## src/rtl/wb_seq_pkg.sv

```systemverilog
// Shared types for the writeback register-write sequencer.
package wb_seq_pkg;
    typedef enum logic {IDLE, DBL} wb_seq_state_t;

    localparam logic [4:0] REG_G0 = 5'd0;

    typedef struct packed {
        logic [4:0]  addr;
        logic [31:0] data;
    } wb_seq_odd_t;
endpackage

```

## src/rtl/wb_regwrite_sequencer_if.sv

```systemverilog
// Bus between writeback and the sequencer, plus the rf/Y/icc write side.
interface wb_regwrite_sequencer_if #(parameter int XLEN = 32);
    logic              in_valid;
    logic              in_ready;
    logic [2*XLEN-1:0] in_data;
    logic [4:0]        in_regD;
    logic              in_reg_en;
    logic              in_dbl_en;
    logic              in_Y_en;
    logic              in_icc_en;
    logic [3:0]        in_icc;
    logic              rf_we;
    logic [4:0]        rf_waddr;
    logic [XLEN-1:0]   rf_wdata;
    logic              Y_we;
    logic [XLEN-1:0]   Y_wdata;
    logic              icc_we;
    logic [3:0]        icc_wdata;
    logic              busy;

    modport master (
        output in_valid, in_data, in_regD, in_reg_en, in_dbl_en, in_Y_en, in_icc_en, in_icc,
        input  in_ready, rf_we, rf_waddr, rf_wdata, Y_we, Y_wdata, icc_we, icc_wdata, busy
    );

    modport slave (
        input  in_valid, in_data, in_regD, in_reg_en, in_dbl_en, in_Y_en, in_icc_en, in_icc,
        output in_ready, rf_we, rf_waddr, rf_wdata, Y_we, Y_wdata, icc_we, icc_wdata, busy
    );
endinterface

```

## src/rtl/wb_seq_perf_ctr.sv

```systemverilog
// Saturating event counter, synchronous clear.
module wb_seq_perf_ctr #(
    parameter int W = 32
) (
    input  logic         clk,
    input  logic         reset,
    input  logic         i_inc,
    output logic [W-1:0] o_count
);
    always_ff @(posedge clk) begin
        if (reset)
            o_count <= '0;
        else if (i_inc && (o_count != {W{1'b1}}))
            o_count <= o_count + 1'b1;
    end
endmodule

```

## src/rtl/wb_regwrite_sequencer.sv

```systemverilog
// Splits 64-bit writeback results into one or two 32-bit register file writes.
// Optional perf counters enabled with `define WB_SEQ_PERF_EN.
module wb_regwrite_sequencer
    import wb_seq_pkg::*;
#(
    parameter int XLEN   = 32,
    parameter int PERF_W = 32
) (
    input  logic                 clk,
    input  logic                 reset,
    wb_regwrite_sequencer_if.slave bus
`ifdef WB_SEQ_PERF_EN
    ,
    output logic [PERF_W-1:0]    perf_single,
    output logic [PERF_W-1:0]    perf_double,
    output logic [PERF_W-1:0]    perf_stall
`endif
);
    wb_seq_state_t r_state, w_state_nxt;
    wb_seq_odd_t   r_odd;
    logic          w_acc;
    logic [4:0]    w_even;

    assign w_acc  = bus.in_valid & bus.in_ready;
    assign w_even = {bus.in_regD[4:1], 1'b0};

    always_ff @(posedge clk) begin
        if (reset)
            r_state <= IDLE;
        else
            r_state <= w_state_nxt;
    end

    always_comb begin
        w_state_nxt  = r_state;
        bus.in_ready = 1'b0;
        bus.busy     = 1'b0;
        case (r_state)
            IDLE: begin
                bus.in_ready = 1'b1;
                if (bus.in_valid && bus.in_reg_en && bus.in_dbl_en)
                    w_state_nxt = DBL;
            end
            DBL: begin
                bus.busy    = 1'b1;
                w_state_nxt = IDLE;
            end
            default: w_state_nxt = IDLE;
        endcase
    end

    // Writes to r0 are squashed at the enable; address/data still update.
    always_ff @(posedge clk) begin
        if (reset) begin
            bus.rf_we     <= 1'b0;
            bus.rf_waddr  <= '0;
            bus.rf_wdata  <= '0;
            bus.Y_we      <= 1'b0;
            bus.Y_wdata   <= '0;
            bus.icc_we    <= 1'b0;
            bus.icc_wdata <= '0;
            r_odd         <= '0;
        end else begin
            bus.rf_we  <= 1'b0;
            bus.Y_we   <= 1'b0;
            bus.icc_we <= 1'b0;
            if (r_state == DBL) begin
                bus.rf_we    <= (r_odd.addr != REG_G0);
                bus.rf_waddr <= r_odd.addr;
                bus.rf_wdata <= r_odd.data;
            end else if (w_acc) begin
                bus.Y_we   <= bus.in_Y_en;
                bus.icc_we <= bus.in_icc_en;
                if (bus.in_Y_en)
                    bus.Y_wdata <= bus.in_data[2*XLEN-1:XLEN];
                if (bus.in_icc_en)
                    bus.icc_wdata <= bus.in_icc;
                if (bus.in_reg_en) begin
                    if (bus.in_dbl_en) begin
                        bus.rf_we    <= (w_even != REG_G0);
                        bus.rf_waddr <= w_even;
                        bus.rf_wdata <= bus.in_data[2*XLEN-1:XLEN];
                        r_odd.addr   <= {bus.in_regD[4:1], 1'b1};
                        r_odd.data   <= bus.in_data[XLEN-1:0];
                    end else begin
                        bus.rf_we    <= (bus.in_regD != REG_G0);
                        bus.rf_waddr <= bus.in_regD;
                        bus.rf_wdata <= bus.in_data[XLEN-1:0];
                    end
                end
            end
        end
    end

`ifdef WB_SEQ_PERF_EN
    wb_seq_perf_ctr #(.W(PERF_W)) u_ctr_single (
        .clk(clk), .reset(reset),
        .i_inc(w_acc & bus.in_reg_en & ~bus.in_dbl_en),
        .o_count(perf_single)
    );
    wb_seq_perf_ctr #(.W(PERF_W)) u_ctr_double (
        .clk(clk), .reset(reset),
        .i_inc(w_acc & bus.in_reg_en & bus.in_dbl_en),
        .o_count(perf_double)
    );
    wb_seq_perf_ctr #(.W(PERF_W)) u_ctr_stall (
        .clk(clk), .reset(reset),
        .i_inc(bus.in_valid & ~bus.in_ready),
        .o_count(perf_stall)
    );
`endif
endmodule

```

## src/flat_wrapper.sv

```systemverilog
// flat-port wrapper written by rule: the top's interface ports become plain ports
module wb_regwrite_sequencer_flat import wb_seq_pkg::*;
#(
    parameter int XLEN   = 32,
    parameter int PERF_W = 32
)
  (clk, reset, bus_in_valid, bus_in_data, bus_in_regD, bus_in_reg_en, bus_in_dbl_en, bus_in_Y_en, bus_in_icc_en, bus_in_icc, bus_in_ready, bus_rf_we, bus_rf_waddr, bus_rf_wdata, bus_Y_we, bus_Y_wdata, bus_icc_we, bus_icc_wdata, bus_busy);
  wb_regwrite_sequencer_if #(.XLEN(XLEN)) bus_i ();
  input  logic clk;
  input  logic reset;
  input wire logic [$bits(bus_i.in_valid)-1:0] bus_in_valid;
  input wire logic [$bits(bus_i.in_data)-1:0] bus_in_data;
  input wire logic [$bits(bus_i.in_regD)-1:0] bus_in_regD;
  input wire logic [$bits(bus_i.in_reg_en)-1:0] bus_in_reg_en;
  input wire logic [$bits(bus_i.in_dbl_en)-1:0] bus_in_dbl_en;
  input wire logic [$bits(bus_i.in_Y_en)-1:0] bus_in_Y_en;
  input wire logic [$bits(bus_i.in_icc_en)-1:0] bus_in_icc_en;
  input wire logic [$bits(bus_i.in_icc)-1:0] bus_in_icc;
  output wire logic [$bits(bus_i.in_ready)-1:0] bus_in_ready;
  output wire logic [$bits(bus_i.rf_we)-1:0] bus_rf_we;
  output wire logic [$bits(bus_i.rf_waddr)-1:0] bus_rf_waddr;
  output wire logic [$bits(bus_i.rf_wdata)-1:0] bus_rf_wdata;
  output wire logic [$bits(bus_i.Y_we)-1:0] bus_Y_we;
  output wire logic [$bits(bus_i.Y_wdata)-1:0] bus_Y_wdata;
  output wire logic [$bits(bus_i.icc_we)-1:0] bus_icc_we;
  output wire logic [$bits(bus_i.icc_wdata)-1:0] bus_icc_wdata;
  output wire logic [$bits(bus_i.busy)-1:0] bus_busy;
  assign bus_i.in_valid = bus_in_valid;
  assign bus_i.in_data = bus_in_data;
  assign bus_i.in_regD = bus_in_regD;
  assign bus_i.in_reg_en = bus_in_reg_en;
  assign bus_i.in_dbl_en = bus_in_dbl_en;
  assign bus_i.in_Y_en = bus_in_Y_en;
  assign bus_i.in_icc_en = bus_in_icc_en;
  assign bus_i.in_icc = bus_in_icc;
  assign bus_in_ready = bus_i.in_ready;
  assign bus_rf_we = bus_i.rf_we;
  assign bus_rf_waddr = bus_i.rf_waddr;
  assign bus_rf_wdata = bus_i.rf_wdata;
  assign bus_Y_we = bus_i.Y_we;
  assign bus_Y_wdata = bus_i.Y_wdata;
  assign bus_icc_we = bus_i.icc_we;
  assign bus_icc_wdata = bus_i.icc_wdata;
  assign bus_busy = bus_i.busy;
  wb_regwrite_sequencer #(.XLEN(XLEN), .PERF_W(PERF_W)) u_core (.clk(clk), .reset(reset), .bus(bus_i));
endmodule
```

## config.mk

```make
export PLATFORM = asap7
export DESIGN_NAME = wb_regwrite_sequencer_flat
export DESIGN_NICKNAME = d
export VERILOG_FILES = /design/src/rtl/wb_seq_pkg.sv /design/src/rtl/wb_regwrite_sequencer_if.sv /design/src/rtl/wb_seq_perf_ctr.sv /design/src/rtl/wb_regwrite_sequencer.sv /design/src/flat_wrapper.sv
export SDC_FILE = /design/constraint.sdc
export NUM_CORES = 1
export LEC_CHECK = 0
export BUFFER_PORTS_ARGS = -buffer_cell BUFx2_ASAP7_75t_R
export CORE_MARGIN = 2.5
export CORE_UTILIZATION = 49
export CORNER = TC
export DETAILED_ROUTE_END_ITERATION = 7
export PLACE_DENSITY_LB_ADDON = 0.2
export SLEW_MARGIN = 20
export SYNTH_ARGS = -nofsm -noshare
export SYNTH_HDL_FRONTEND = slang
export SYNTH_HIERARCHICAL = 1
export SYNTH_MINIMUM_KEEP_SIZE = 0
export SYNTH_SLANG_ARGS = --single-unit
```

## constraint.sdc

```tcl
# times in ps, capacitances in fF
create_clock -name clk -period 220 [get_ports clk]
set_input_delay 33 -clock clk [delete_from_list [all_inputs] [get_ports clk]]
set_output_delay 33 -clock clk [all_outputs]
set_load 0.5 [all_outputs]
```

==> results.sh, run 1 <==
export IMPL_wirelength_mm=2.40
export IMPL_start_util_pct=50.6
export IMPL_drv_cap=0
export IMPL_holdPathEnd="u_core/bus.Y_wdata[9]$_SDFFE_PP0P_"
export IMPL_clock_latency_ps=83
export IMPL_drive_above_1_share_pct=58.2
export IMPL_post_dp_cell_area_um2=89.3
export IMPL_fin_util_pct=74.0
export IMPL_outcome="finished, violations left"
export IMPL_cts_tree="done"
export IMPL_min_delay_start="bus_in_data[41]"
export IMPL_fillCellCount=712
export IMPL_max_stage_delay_ps=71
export IMPL_fp_row_count=45
export IMPL_reg2reg_from="u_core/r_state$_SDFF_PP0_"
export IMPL_r2r_cells=7
export IMPL_arrival_ps=328
export IMPL_crit_path_max_fanout=16
export IMPL_critPathLaunch="u_core/r_state$_SDFF_PP0_"
export IMPL_viasPerCell=6.88
export IMPL_rsz0062_at_grt="true"
export IMPL_ys_ff_latch=114
export IMPL_hold_worst_slack_ps=3.61
export IMPL_syn_area_um2=76.7
export IMPL_drt_m2_wl_um=818
export IMPL_cp_top_family="buffers and inverters"
export IMPL_grt_overflow_total=0
export IMPL_wl_per_cell_um=2.37
export IMPL_port_buffers=157
export IMPL_area_growth_pct=46.1
export IMPL_die_w_um=17.5
export IMPL_hold_path_class="input pin to flop"
export IMPL_wl_m4_um=303
export IMPL_cp_common_cell="BUFx6f"
export IMPL_finalCritPeriodShare_pct=115
export IMPL_place_gp_congestion=0.555
export IMPL_cts_max_level=4
export IMPL_first_pass_iters=4
export IMPL_yosys_most_used_dff="DFFHQNx1"
export IMPL_syn_avg_cell_area_um2=0.130
export IMPL_yosysWarningCount=33
export IMPL_r2r_end="u_core/r_odd[31]$_SDFFE_PP0P_"
export IMPL_synth_top_cell_area_share_pct=43.3
export IMPL_crit_path_top_delay_cell="DFFHQNx2"
export IMPL_first_global_vias=6343
export IMPL_path_cells="INVx5, BUFx6f, OR3x2, BUFx6f, BUFx6f, BUFx12f, OA211x2"
export IMPL_synth_top_area_cell="DFFHQNx1"
export IMPL_critPathBufInv=5
export IMPL_clockBufferDepth=2
export IMPL_path_clk_slew_ps=14
export IMPL_setup_viol=113
export IMPL_core_um2=152
export IMPL_worst_slack_ps=-33.5
export IMPL_period_needed_ps=253
export IMPL_yosysMostFrequentCell="DFFHQNx1"
export IMPL_synthCells=592
export IMPL_setup_worst_path_end_class="flop"
export IMPL_finalHoldViolations=0
export IMPL_async_flop_share_pct=0
export IMPL_diodes=0
export IMPL_fmax_mhz=3950
export IMPL_pre_cts_ws_ps=-4.44
export IMPL_violations="setup timing"
export IMPL_die_h_um=17.5
export IMPL_skew_ps=4.26
export IMPL_m3_length_mm=1.15
export IMPL_seqCellArea_um2=33.3
export IMPL_synthTopCellsByCount="DFFHQNx1, INVx1, OA211x2"
export IMPL_synth_area_top_cells="DFFHQNx1, OA211x2, AO21x1, OAI21x1, AO221x1"
export IMPL_drc=0
export IMPL_ioPinCount=158
export IMPL_p_leak_uw=0.110
export IMPL_critPathRequiredTime_ps=294
export IMPL_postRouteAntennaNets=0
export IMPL_cts_root_buf="BUFx4"
export IMPL_r2r_slack_ps=-33
export IMPL_ir_drop_v=0.00698
export IMPL_grt_pass1_wl_mm=3.41
export IMPL_post_synth_num_cell_types=24
export IMPL_floorplan_die_area_um2=307
export IMPL_fin_setup_tns_ps=-2143
export IMPL_grt_max_degree=35
export IMPL_nets=990
export IMPL_vias=6971
export IMPL_grt_use_total_pct=8.81
export IMPL_ys_seq_area_share_pct=43.3
export IMPL_multiInputGateArea_um2=36.4
export IMPL_power_density_mw_per_mm2=16400
export IMPL_fin_area_um2=112
export IMPL_cts_buffers=17
export IMPL_finalMaxSlewViolations=0
export IMPL_clkSinkCount=114
export IMPL_crit_type="flop to flop"
export IMPL_syn_nets=672
export IMPL_cp_start_kind="flop"
export IMPL_dpl_hpwl_mm=1.50
export IMPL_tightest_slew_ps=111
export IMPL_drt_initial_drc_count=148
export IMPL_relSlewSlack_pct=65.3
export IMPL_holdPathStages=3
[state kept, by name, indices dropped and copies added (netlist names)]
signal                count
u_core/bus.Y_wdata       32
u_core/bus.Y_we           1
u_core/bus.icc_wdata      4
u_core/bus.icc_we         1
u_core/bus.rf_waddr       5
u_core/bus.rf_wdata      32
u_core/bus.rf_we          1
u_core/r_odd             37
u_core/r_state            1
[kinds of logic after synthesis]
kind of cell / after synthesis / synth area share (%)
AND/OR/NAND/NOR: 156 / 17.9
AO/OA/AOI/OAI: 192 / 28.2
buffers and inverters: 130 / 10.5
flip-flops: 114 / 43.3
[layer usage]
| layer | GRT usage, % | vias up | share of wire (%) |
|---|---|---|---|
| M2 | 17.3 | 3688 | 34 |
| M3 | 17.6 | 514 | 48 |
| M6 | 0 | 0 | 0 |
| M5 | 3.55 | 0 | 5.7 |
| M4 | 4.55 | 115 | 13 |
| M7 | 0 | - | 0 |
| M1 | - | 2654 | - |
[layout by cell type, fill, tap and decap left out, types with 2 or more instances in the layout]
cell type	synthesis	layout
AND2x2	17	16
AND3x1	29	28
AO21x1	45	45
AO221x1	25	25
BUFx10	0	21
BUFx12f	3	11
BUFx2	38	288
BUFx24	0	2
BUFx3	7	17
BUFx4	0	3
BUFx4f	1	6
BUFx6f	2	31
DFFHQNx1	114	113
INVx1	76	76
INVx2	2	2
INVx3	1	3
NAND2x1	38	24
NAND2x2	1	15
NOR2x1	31	31
OA211x2	76	76
OA21x2	12	12
OAI21x1	33	33
OR2x2	29	29
OR3x1	9	8
[where the power goes]
| group | internal (µW) | leakage, µW | total [µW] | switching [µW] |
|---|---|---|---|---|
| Clock | 544 | 0.00884 | 808 | 264 |
| Combinational | 199 | 0.0759 | 343 | 143 |
| Sequential | 668 | 0.0256 | 689 | 21.3 |
| Total | 1410 | 0.110 | 1840 | 429 |
[timing repair]
item | CTS | global route
setup buffers | 3 | 18
hold buffers | 93 | 39
hold endpoints to repair | 99 | 39
setup endpoints to repair | 13 | 112
gates resized for setup | 30 | 55
pin swaps | 4 | 10
gates cloned | 6 | 8
[worst max-delay path by stage]
stage | slack, ps | to | cells past startpoint
finish | -33 | u_core/r_odd[31]$_SDFFE_PP0P_ | 7
global route | -38 | u_core/r_odd[5]$_SDFFE_PP0P_ | 7
CTS | -32 | bus_in_ready | 3
detailed placement | -4 | u_core/bus.rf_waddr[0]$_SDFFE_PP0P_ | 5
global placement | -2 | u_core/bus.rf_waddr[0]$_SDFFE_PP0P_ | 5
floorplan | -7 | u_core/r_odd[33]$_SDFFE_PP0P_ | 7
[per-stage QoR]
stage	power, µW	cells
after floorplan	885	592
after global placement	969	814
after detailed placement	972	814
after CTS	1800	948
after global routing	1880	1013
final	1840	1013
[layout make-up]
cell class	count	area share [%]
multi-input combinational	348	32.5
sequential	114	29.7
timing repair buffer	350	27.0
clock buffer	29	5.18
inverter	79	3.16
tap	90	2.34
clock inverter	3	0.195
[worst min-delay path: stages]
cell     delay (ps)
BUFx2            15
BUFx2            19
OA211x2          31
Power figures use the tool's default switching activity.
==> run 2: changes to the inputs <==
--- a/constraint.sdc
+++ b/constraint.sdc
@@ -4,2 +4,2 @@
 set_output_delay 33 -clock clk [all_outputs]
-set_load 0.5 [all_outputs]
+set_load 10 [all_outputs]
==> run 2 against run 1 <==
The run still ends with setup timing unresolved; maximum frequency is 0.40% lower; cell count is 1.6% lower; via count is 0.92% lower; sequential share of layout area is 0.20 points higher; first-iteration DRC count is 11% higher; sequential power hardly changed; sequential cell count stayed put; global-route usage hardly changed; die area stayed put.
==> results.sh, run 2 (synthesis results as in run 1) <==
export IMPL_drv_cap=0
export IMPL_first_global_vias=6223
export IMPL_vias=6907
export IMPL_crit_type="flop to flop"
export IMPL_area_growth_pct=45.1
export IMPL_finalMaxSlewViolations=0
export IMPL_grt_overflow_total=0
export IMPL_finalCritPeriodShare_pct=116
export IMPL_arrival_ps=322
export IMPL_hold_path_class="input pin to flop"
export IMPL_core_um2=152
export IMPL_cp_top_family="flip-flops"
export IMPL_max_flop_register="u_core/r_odd"
export IMPL_grt_pass1_wl_mm=3.41
export IMPL_finalHoldViolations=0
export IMPL_nets=977
export IMPL_cts_root_buf="BUFx4"
export IMPL_drt_initial_drc_count=164
export IMPL_p_leak_uw=0.112
export IMPL_tightest_slew_ps=124
export IMPL_violations="setup timing"
export IMPL_ir_drop_v=0.00578
export IMPL_wirelength_mm=2.41
export IMPL_worst_slack_ps=-34.5
export IMPL_drc=0
export IMPL_drt_m2_wl_um=824
export IMPL_grt_use_total_pct=8.83
export IMPL_skew_ps=5.69
export IMPL_wl_m4_um=329
export IMPL_clock_latency_ps=83
export IMPL_reg_top3="u_core/r_odd x37, u_core/bus.Y_wdata x32, u_core/bus.rf_wdata x32"
export IMPL_place_gp_congestion=0.560
export IMPL_ioPinCount=158
export IMPL_crit_path_max_fanout=13
export IMPL_die_w_um=17.5
export IMPL_layout_commonest_cell="BUFx2"
export IMPL_max_stage_delay_ps=74
export IMPL_cts_tree="done"
export IMPL_relSlewSlack_pct=61.2
export IMPL_final_cell_mix="BUFx2, DFFHQNx1, OA211x2"
export IMPL_setup_worst_path_end_class="flop"
export IMPL_period_needed_ps=254
export IMPL_outcome="finished, violations left"
export IMPL_m3_length_mm=1.15
export IMPL_clockBufferDepth=2
export IMPL_critPathRequiredTime_ps=287
export IMPL_viasPerCell=6.93
export IMPL_cts_max_level=4
export IMPL_fmax_mhz=3930
export IMPL_post_dp_cell_area_um2=88.9
export IMPL_cts_buffers=17
export IMPL_clkSinkCount=114
export IMPL_rsz0062_at_grt="true"
export IMPL_drive_above_1_share_pct=56.4
export IMPL_cp_start_kind="flop"
export IMPL_power_density_mw_per_mm2=16800
export IMPL_path_cells="INVx5, BUFx3, OR3x2, BUFx10, NAND2x1, OA211x2"
export IMPL_start_util_pct=50.6
export IMPL_crit_path_top_delay_cell="DFFHQNx2"
export IMPL_port_buffers=157
export IMPL_first_pass_iters=4
export IMPL_diodes=0
export IMPL_path_clk_slew_ps=13
export IMPL_critPathBufInv=3
export IMPL_hold_worst_slack_ps=3.84
export IMPL_fillCellCount=677
export IMPL_dpl_hpwl_mm=1.48
export IMPL_largest_reg_flops=37
export IMPL_maxUsedRoutingLayer="M5"
export IMPL_fin_area_um2=111
export IMPL_wl_per_cell_um=2.41
export IMPL_setup_viol=97
export IMPL_postRouteAntennaNets=0
export IMPL_fp_row_count=45
export IMPL_r2r_slack_ps=-34
export IMPL_grt_max_degree=50
export IMPL_floorplan_die_area_um2=307
export IMPL_die_h_um=17.5
run 2: changes by cell type in the layout (fill, tap and decap cells not counted), sizes merged:
cell  previous run  this run
INV             82        80
BUF            379       365
run 2: power by group:
group	internal, µW	total, µW	switching [µW]
registers	668	689	20.6
logic	215	467	252
clock network	465	712	246
run 2: timing repair:
item | CTS | global route
gates cloned | 4 | 2
endpoints found under the hold margin | 99 | 48
hold buffers | 92 | 48
pin swaps | 1 | 1
gates resized for setup | 80 | 131
setup buffers | 4 | 9
endpoints found under the setup margin | 72 | 183
run 2: layout make-up:
type | instances | area [µm²] | share of cell area (%)
well taps | 90 | 2.62 | 2.36
inverters | 79 | 3.59 | 3.22
multi-input cells | 348 | 35.6 | 32.0
clock inverters | 1 | 0.0729 | 0.0655
clock buffers | 28 | 5.09 | 4.57
flip-flops and latches | 114 | 33.3 | 29.9
repair buffers | 337 | 31.1 | 28.0
run 2: layer usage:
metal | global-route usage [%] | vias to the layer above
M1 | - | 2625
M2 | 18.6 | 3627
M3 | 16.7 | 564
M4 | 4.88 | 91
M5 | 3.07 | 0
M6 | 0 | 0
M7 | 0 | -
run 2: tightest hold or removal path, stage by stage:
cell	delay [ps]
BUFx2	16
BUFx2	19
OA211x2	31
run 2: final timing paths:
check,from,end,depth (start not counted)
max,u_core/r_state$_SDFF_PP0_,u_core/r_odd[16]$_SDFFE_PP0P_,6
min,bus_in_data[39],u_core/bus.Y_wdata[7]$_SDFFE_PP0P_,3
max reg2reg,u_core/r_state$_SDFF_PP0_,u_core/r_odd[16]$_SDFFE_PP0P_,6
min reg2reg,u_core/r_odd[32]$_SDFFE_PP0P_,u_core/r_odd[32]$_SDFFE_PP0P_,1
run 2: stage by stage:
stage	TNS, ps	power, µW	setup slack, ps	cells	utilization [%]
3_3_place_gp	-15.4	1070	-4.53	809	58.6
3_5_place_dp	-72.3	1080	-8.20	809	58.6
5_1_grt	-2629	1910	-37.5	997	73.5
2_1_floorplan	-3335	995	-43.6	592	-
4_1_cts	-1697	1820	-28.0	938	68.1
6_report	-2157	1870	-34.5	997	73.5
==> run 3: changes to the inputs <==
- SYNTH_HIERARCHICAL: 1 -> unset
- SYNTH_MINIMUM_KEEP_SIZE: 0 -> unset
==> run 3 against run 2 <==
The flow still finishes with violations (setup timing); register-to-register slack got worse by 2 ps; sequential power about the same; sequential cell count unchanged; critical path depth grew 1; first-iteration DRC count grew 7.9%; die area shrank 0.71%; via count grew 4.8%; clock skew is 0.89 ps lower; combinational power is 7.3% higher; non-clock buffer count up 24; maximum frequency is 0.77% lower; count of clock-buffer cells in the layout up 3; critical path type unchanged.
==> results.sh, run 3 <==
export IMPL_outcome="finished, violations left"
export IMPL_violations="setup timing"
export IMPL_post_synth_num_cell_types=21
export IMPL_grt_max_degree=51
export IMPL_reg_top3="u_core.r_odd x37, u_core.bus.Y_wdata x32, u_core.bus.rf_wdata x32"
export IMPL_syn_area_um2=76.0
export IMPL_crit_path_max_fanout=7
export IMPL_r2r_cells=7
export IMPL_yosys_area_share_simple_pct=17.6
export IMPL_postRouteAntennaNets=0
export IMPL_floorplan_die_area_um2=305
export IMPL_layout_commonest_cell="BUFx2"
export IMPL_syn_avg_cell_area_um2=0.129
export IMPL_nets=996
export IMPL_post_dp_cell_area_um2=89.4
export IMPL_drv_cap=0
export IMPL_critPathRequiredTime_ps=289
export IMPL_ir_drop_v=0.00557
export IMPL_die_w_um=17.5
export IMPL_clkSinkCount=114
export IMPL_fmax_mhz=3900
export IMPL_path_cells="BUFx6f, BUFx3, BUFx3, AND2x6, NAND2x2, BUFx6f, OA211x2"
export IMPL_hold_path_class="input pin to flop"
export IMPL_final_cell_mix="BUFx2, DFFHQNx1, OA211x2"
export IMPL_core_um2=150
export IMPL_synth_fa_ha_area_share_pct=0
export IMPL_fillCellCount=628
export IMPL_place_gp_congestion=0.571
export IMPL_wirelength_mm=2.57
export IMPL_grt_pass1_wl_mm=3.36
export IMPL_port_buffers=157
export IMPL_cp_top_family="buffers and inverters"
export IMPL_synth_top_cell_area_share_pct=43.8
export IMPL_synth_top_area_cell="DFFHQNx1"
export IMPL_dpl_hpwl_mm=1.55
export IMPL_start_util_pct=50.6
export IMPL_fin_setup_tns_ps=-2515
export IMPL_wl_per_cell_um=2.52
export IMPL_synth_xor_xnor_area_share_pct=0
export IMPL_cts_max_level=4
export IMPL_clockBufferDepth=2
export IMPL_power_density_mw_per_mm2=16400
export IMPL_clock_latency_ps=83
export IMPL_placed_cells=810
export IMPL_max_flop_register="u_core.r_odd"
export IMPL_reg2reg_from="u_core.r_state$_SDFF_PP0_"
export IMPL_drt_initial_drc_count=177
export IMPL_crit_path_top_delay_cell="DFFHQNx2"
export IMPL_r2r_end="u_core.bus.Y_wdata[11]$_SDFFE_PP0P_"
export IMPL_critPathBufInv=4
export IMPL_synthCells=587
export IMPL_worst_slack_ps=-36.5
export IMPL_area_growth_pct=54.0
export IMPL_cts_root_buf="BUFx4"
export IMPL_diodes=0
export IMPL_viasPerCell=7.11
export IMPL_fin_area_um2=117
export IMPL_yosysMostFrequentCell="DFFHQNx1"
export IMPL_max_stage_delay_ps=63
export IMPL_ys_ff_latch=114
export IMPL_yosysWarningCount=1
export IMPL_rsz0062_at_grt="true"
export IMPL_finalMaxSlewViolations=0
export IMPL_p_leak_uw=0.121
export IMPL_cts_buffers=17
export IMPL_vias=7236
export IMPL_skew_ps=4.81
export IMPL_crit_type="flop to flop"
export IMPL_layout_cells_non_filler=1018
export IMPL_async_flop_share_pct=0
export IMPL_cts_tree="done"
export IMPL_holdPathEnd="u_core.r_odd[26]$_SDFFE_PP0P_"
export IMPL_fp_row_count=45
export IMPL_synth_comb_area_leader="compound AO/OA/AOI/OAI gates"
export IMPL_tightest_slew_ps=117
export IMPL_grt_use_total_pct=8.71
export IMPL_cp_start_kind="flop"
export IMPL_path_clk_slew_ps=14
export IMPL_first_global_vias=6401
export IMPL_synth_compound_area_share_pct=28.8
export IMPL_ioPinCount=158
export IMPL_drive_above_1_share_pct=58.6
export IMPL_period_needed_ps=256
export IMPL_finalHoldViolations=0
export IMPL_grt_overflow_total=0
export IMPL_syn_nets=667
export IMPL_synthTopCellsByCount="DFFHQNx1, INVx1, OA211x2"
export IMPL_holdPathStages=3
export IMPL_synth_area_top_cells="DFFHQNx1, OA211x2, AO221x1, AO21x1, OAI21x1"
export IMPL_relSlewSlack_pct=63.5
export IMPL_r2r_slack_ps=-36
export IMPL_largest_reg_flops=37
export IMPL_min_delay_start="bus_in_data[26]"
export IMPL_arrival_ps=325
export IMPL_yosys_most_used_dff="DFFHQNx1"
export IMPL_ys_seq_area_share_pct=43.8
export IMPL_setup_viol=107
export IMPL_drc=0
export IMPL_finalCritPeriodShare_pct=117
export IMPL_first_pass_iters=4
export IMPL_die_h_um=17.5
export IMPL_setup_worst_path_end_class="flop"
-- run 3: cell types whose count changed after synthesis, sizes merged, moves of 3 or more --
cell    change
OA21        -6
AND2        -4
AOI211      +4
NAND2       +4
OR3         -3
-- run 3: per-stage QoR --
step	total power, µW	setup WS [ps]	util (%)	hold slack [ps]
2_1_floorplan	995	-37.6	-	34.9
3_3_place_gp	1080	1.73	59.5	59.9
3_5_place_dp	1090	-2.01	59.5	59.2
4_1_cts	1840	-30.6	69.0	0.178
5_1_grt	1950	-39.7	77.8	-0.844
6_report	1910	-36.5	77.8	2.78
-- run 3: how the worst max path moves through the flow --
stage                                         start                              endpoint  slack (ps)  cells past startpoint
after global routing      u_core.r_state$_SDFF_PP0_   u_core.bus.Y_wdata[11]$_SDFFE_PP0P_         -40                      7
after floorplan           u_core.r_state$_SDFF_PP0_         u_core.r_odd[36]$_SDFFE_PP0P_         -38                      6
after detailed placement  u_core.r_state$_SDFF_PP0_  u_core.bus.rf_wdata[18]$_SDFFE_PP0P_          -2                      4
after CTS                 u_core.r_state$_SDFF_PP0_                              bus_busy         -31                      4
final                     u_core.r_state$_SDFF_PP0_   u_core.bus.Y_wdata[11]$_SDFFE_PP0P_         -36                      7
after global placement    u_core.r_state$_SDFF_PP0_  u_core.bus.rf_wdata[18]$_SDFFE_PP0P_           2                      4
-- run 3: timing repair --
action	CTS	global route
setup endpoints to repair	82	167
setup buffers	6	17
hold buffers	91	47
resized for setup	79	180
cloned	2	15
pin swaps	3	11
hold endpoints to repair	104	47
-- run 3: area by class of cell --
| cell class | instances | area [µm²] | share of cell area, % |
|---|---|---|---|
| flip-flops and latches | 114 | 33.3 | 28.4 |
| clock buffers | 31 | 5.31 | 4.54 |
| well taps | 90 | 2.62 | 2.24 |
| inverters | 80 | 3.59 | 3.07 |
| repair buffers | 361 | 35.4 | 30.3 |
| multi-input cells | 342 | 36.8 | 31.5 |
-- run 3: report_power, final --
part	internal, µW	switching [µW]
Clock	474	249
Combinational	236	264
Sequential	668	22.6
-- run 3: logic make-up after synthesis --
logic type | count (synthesis)
buf+inv | 131
flops | 114
compound gates | 190
simple gates | 152
-- run 3: routing by layer --
metal	GRT usage (%)	part of all wire (%)	vias to the layer above	routed length [µm]
M6	0	0.16	0	4
M3	16.7	47	630	1220
M2	17.1	32	3818	833
M7	0	0	-	0
M4	5.17	15	121	374
M5	3.72	5.4	2	140
M1	-	-	2665	-
-- run 3: worst reg2reg max path, delay by kind of cell (launching register included) --
family	cells	stage delay [ps]
AOI/OAI and AO/OA	1	31
buffers and inverters	4	93
and+or+nand+nor	2	55
DFF	1	63
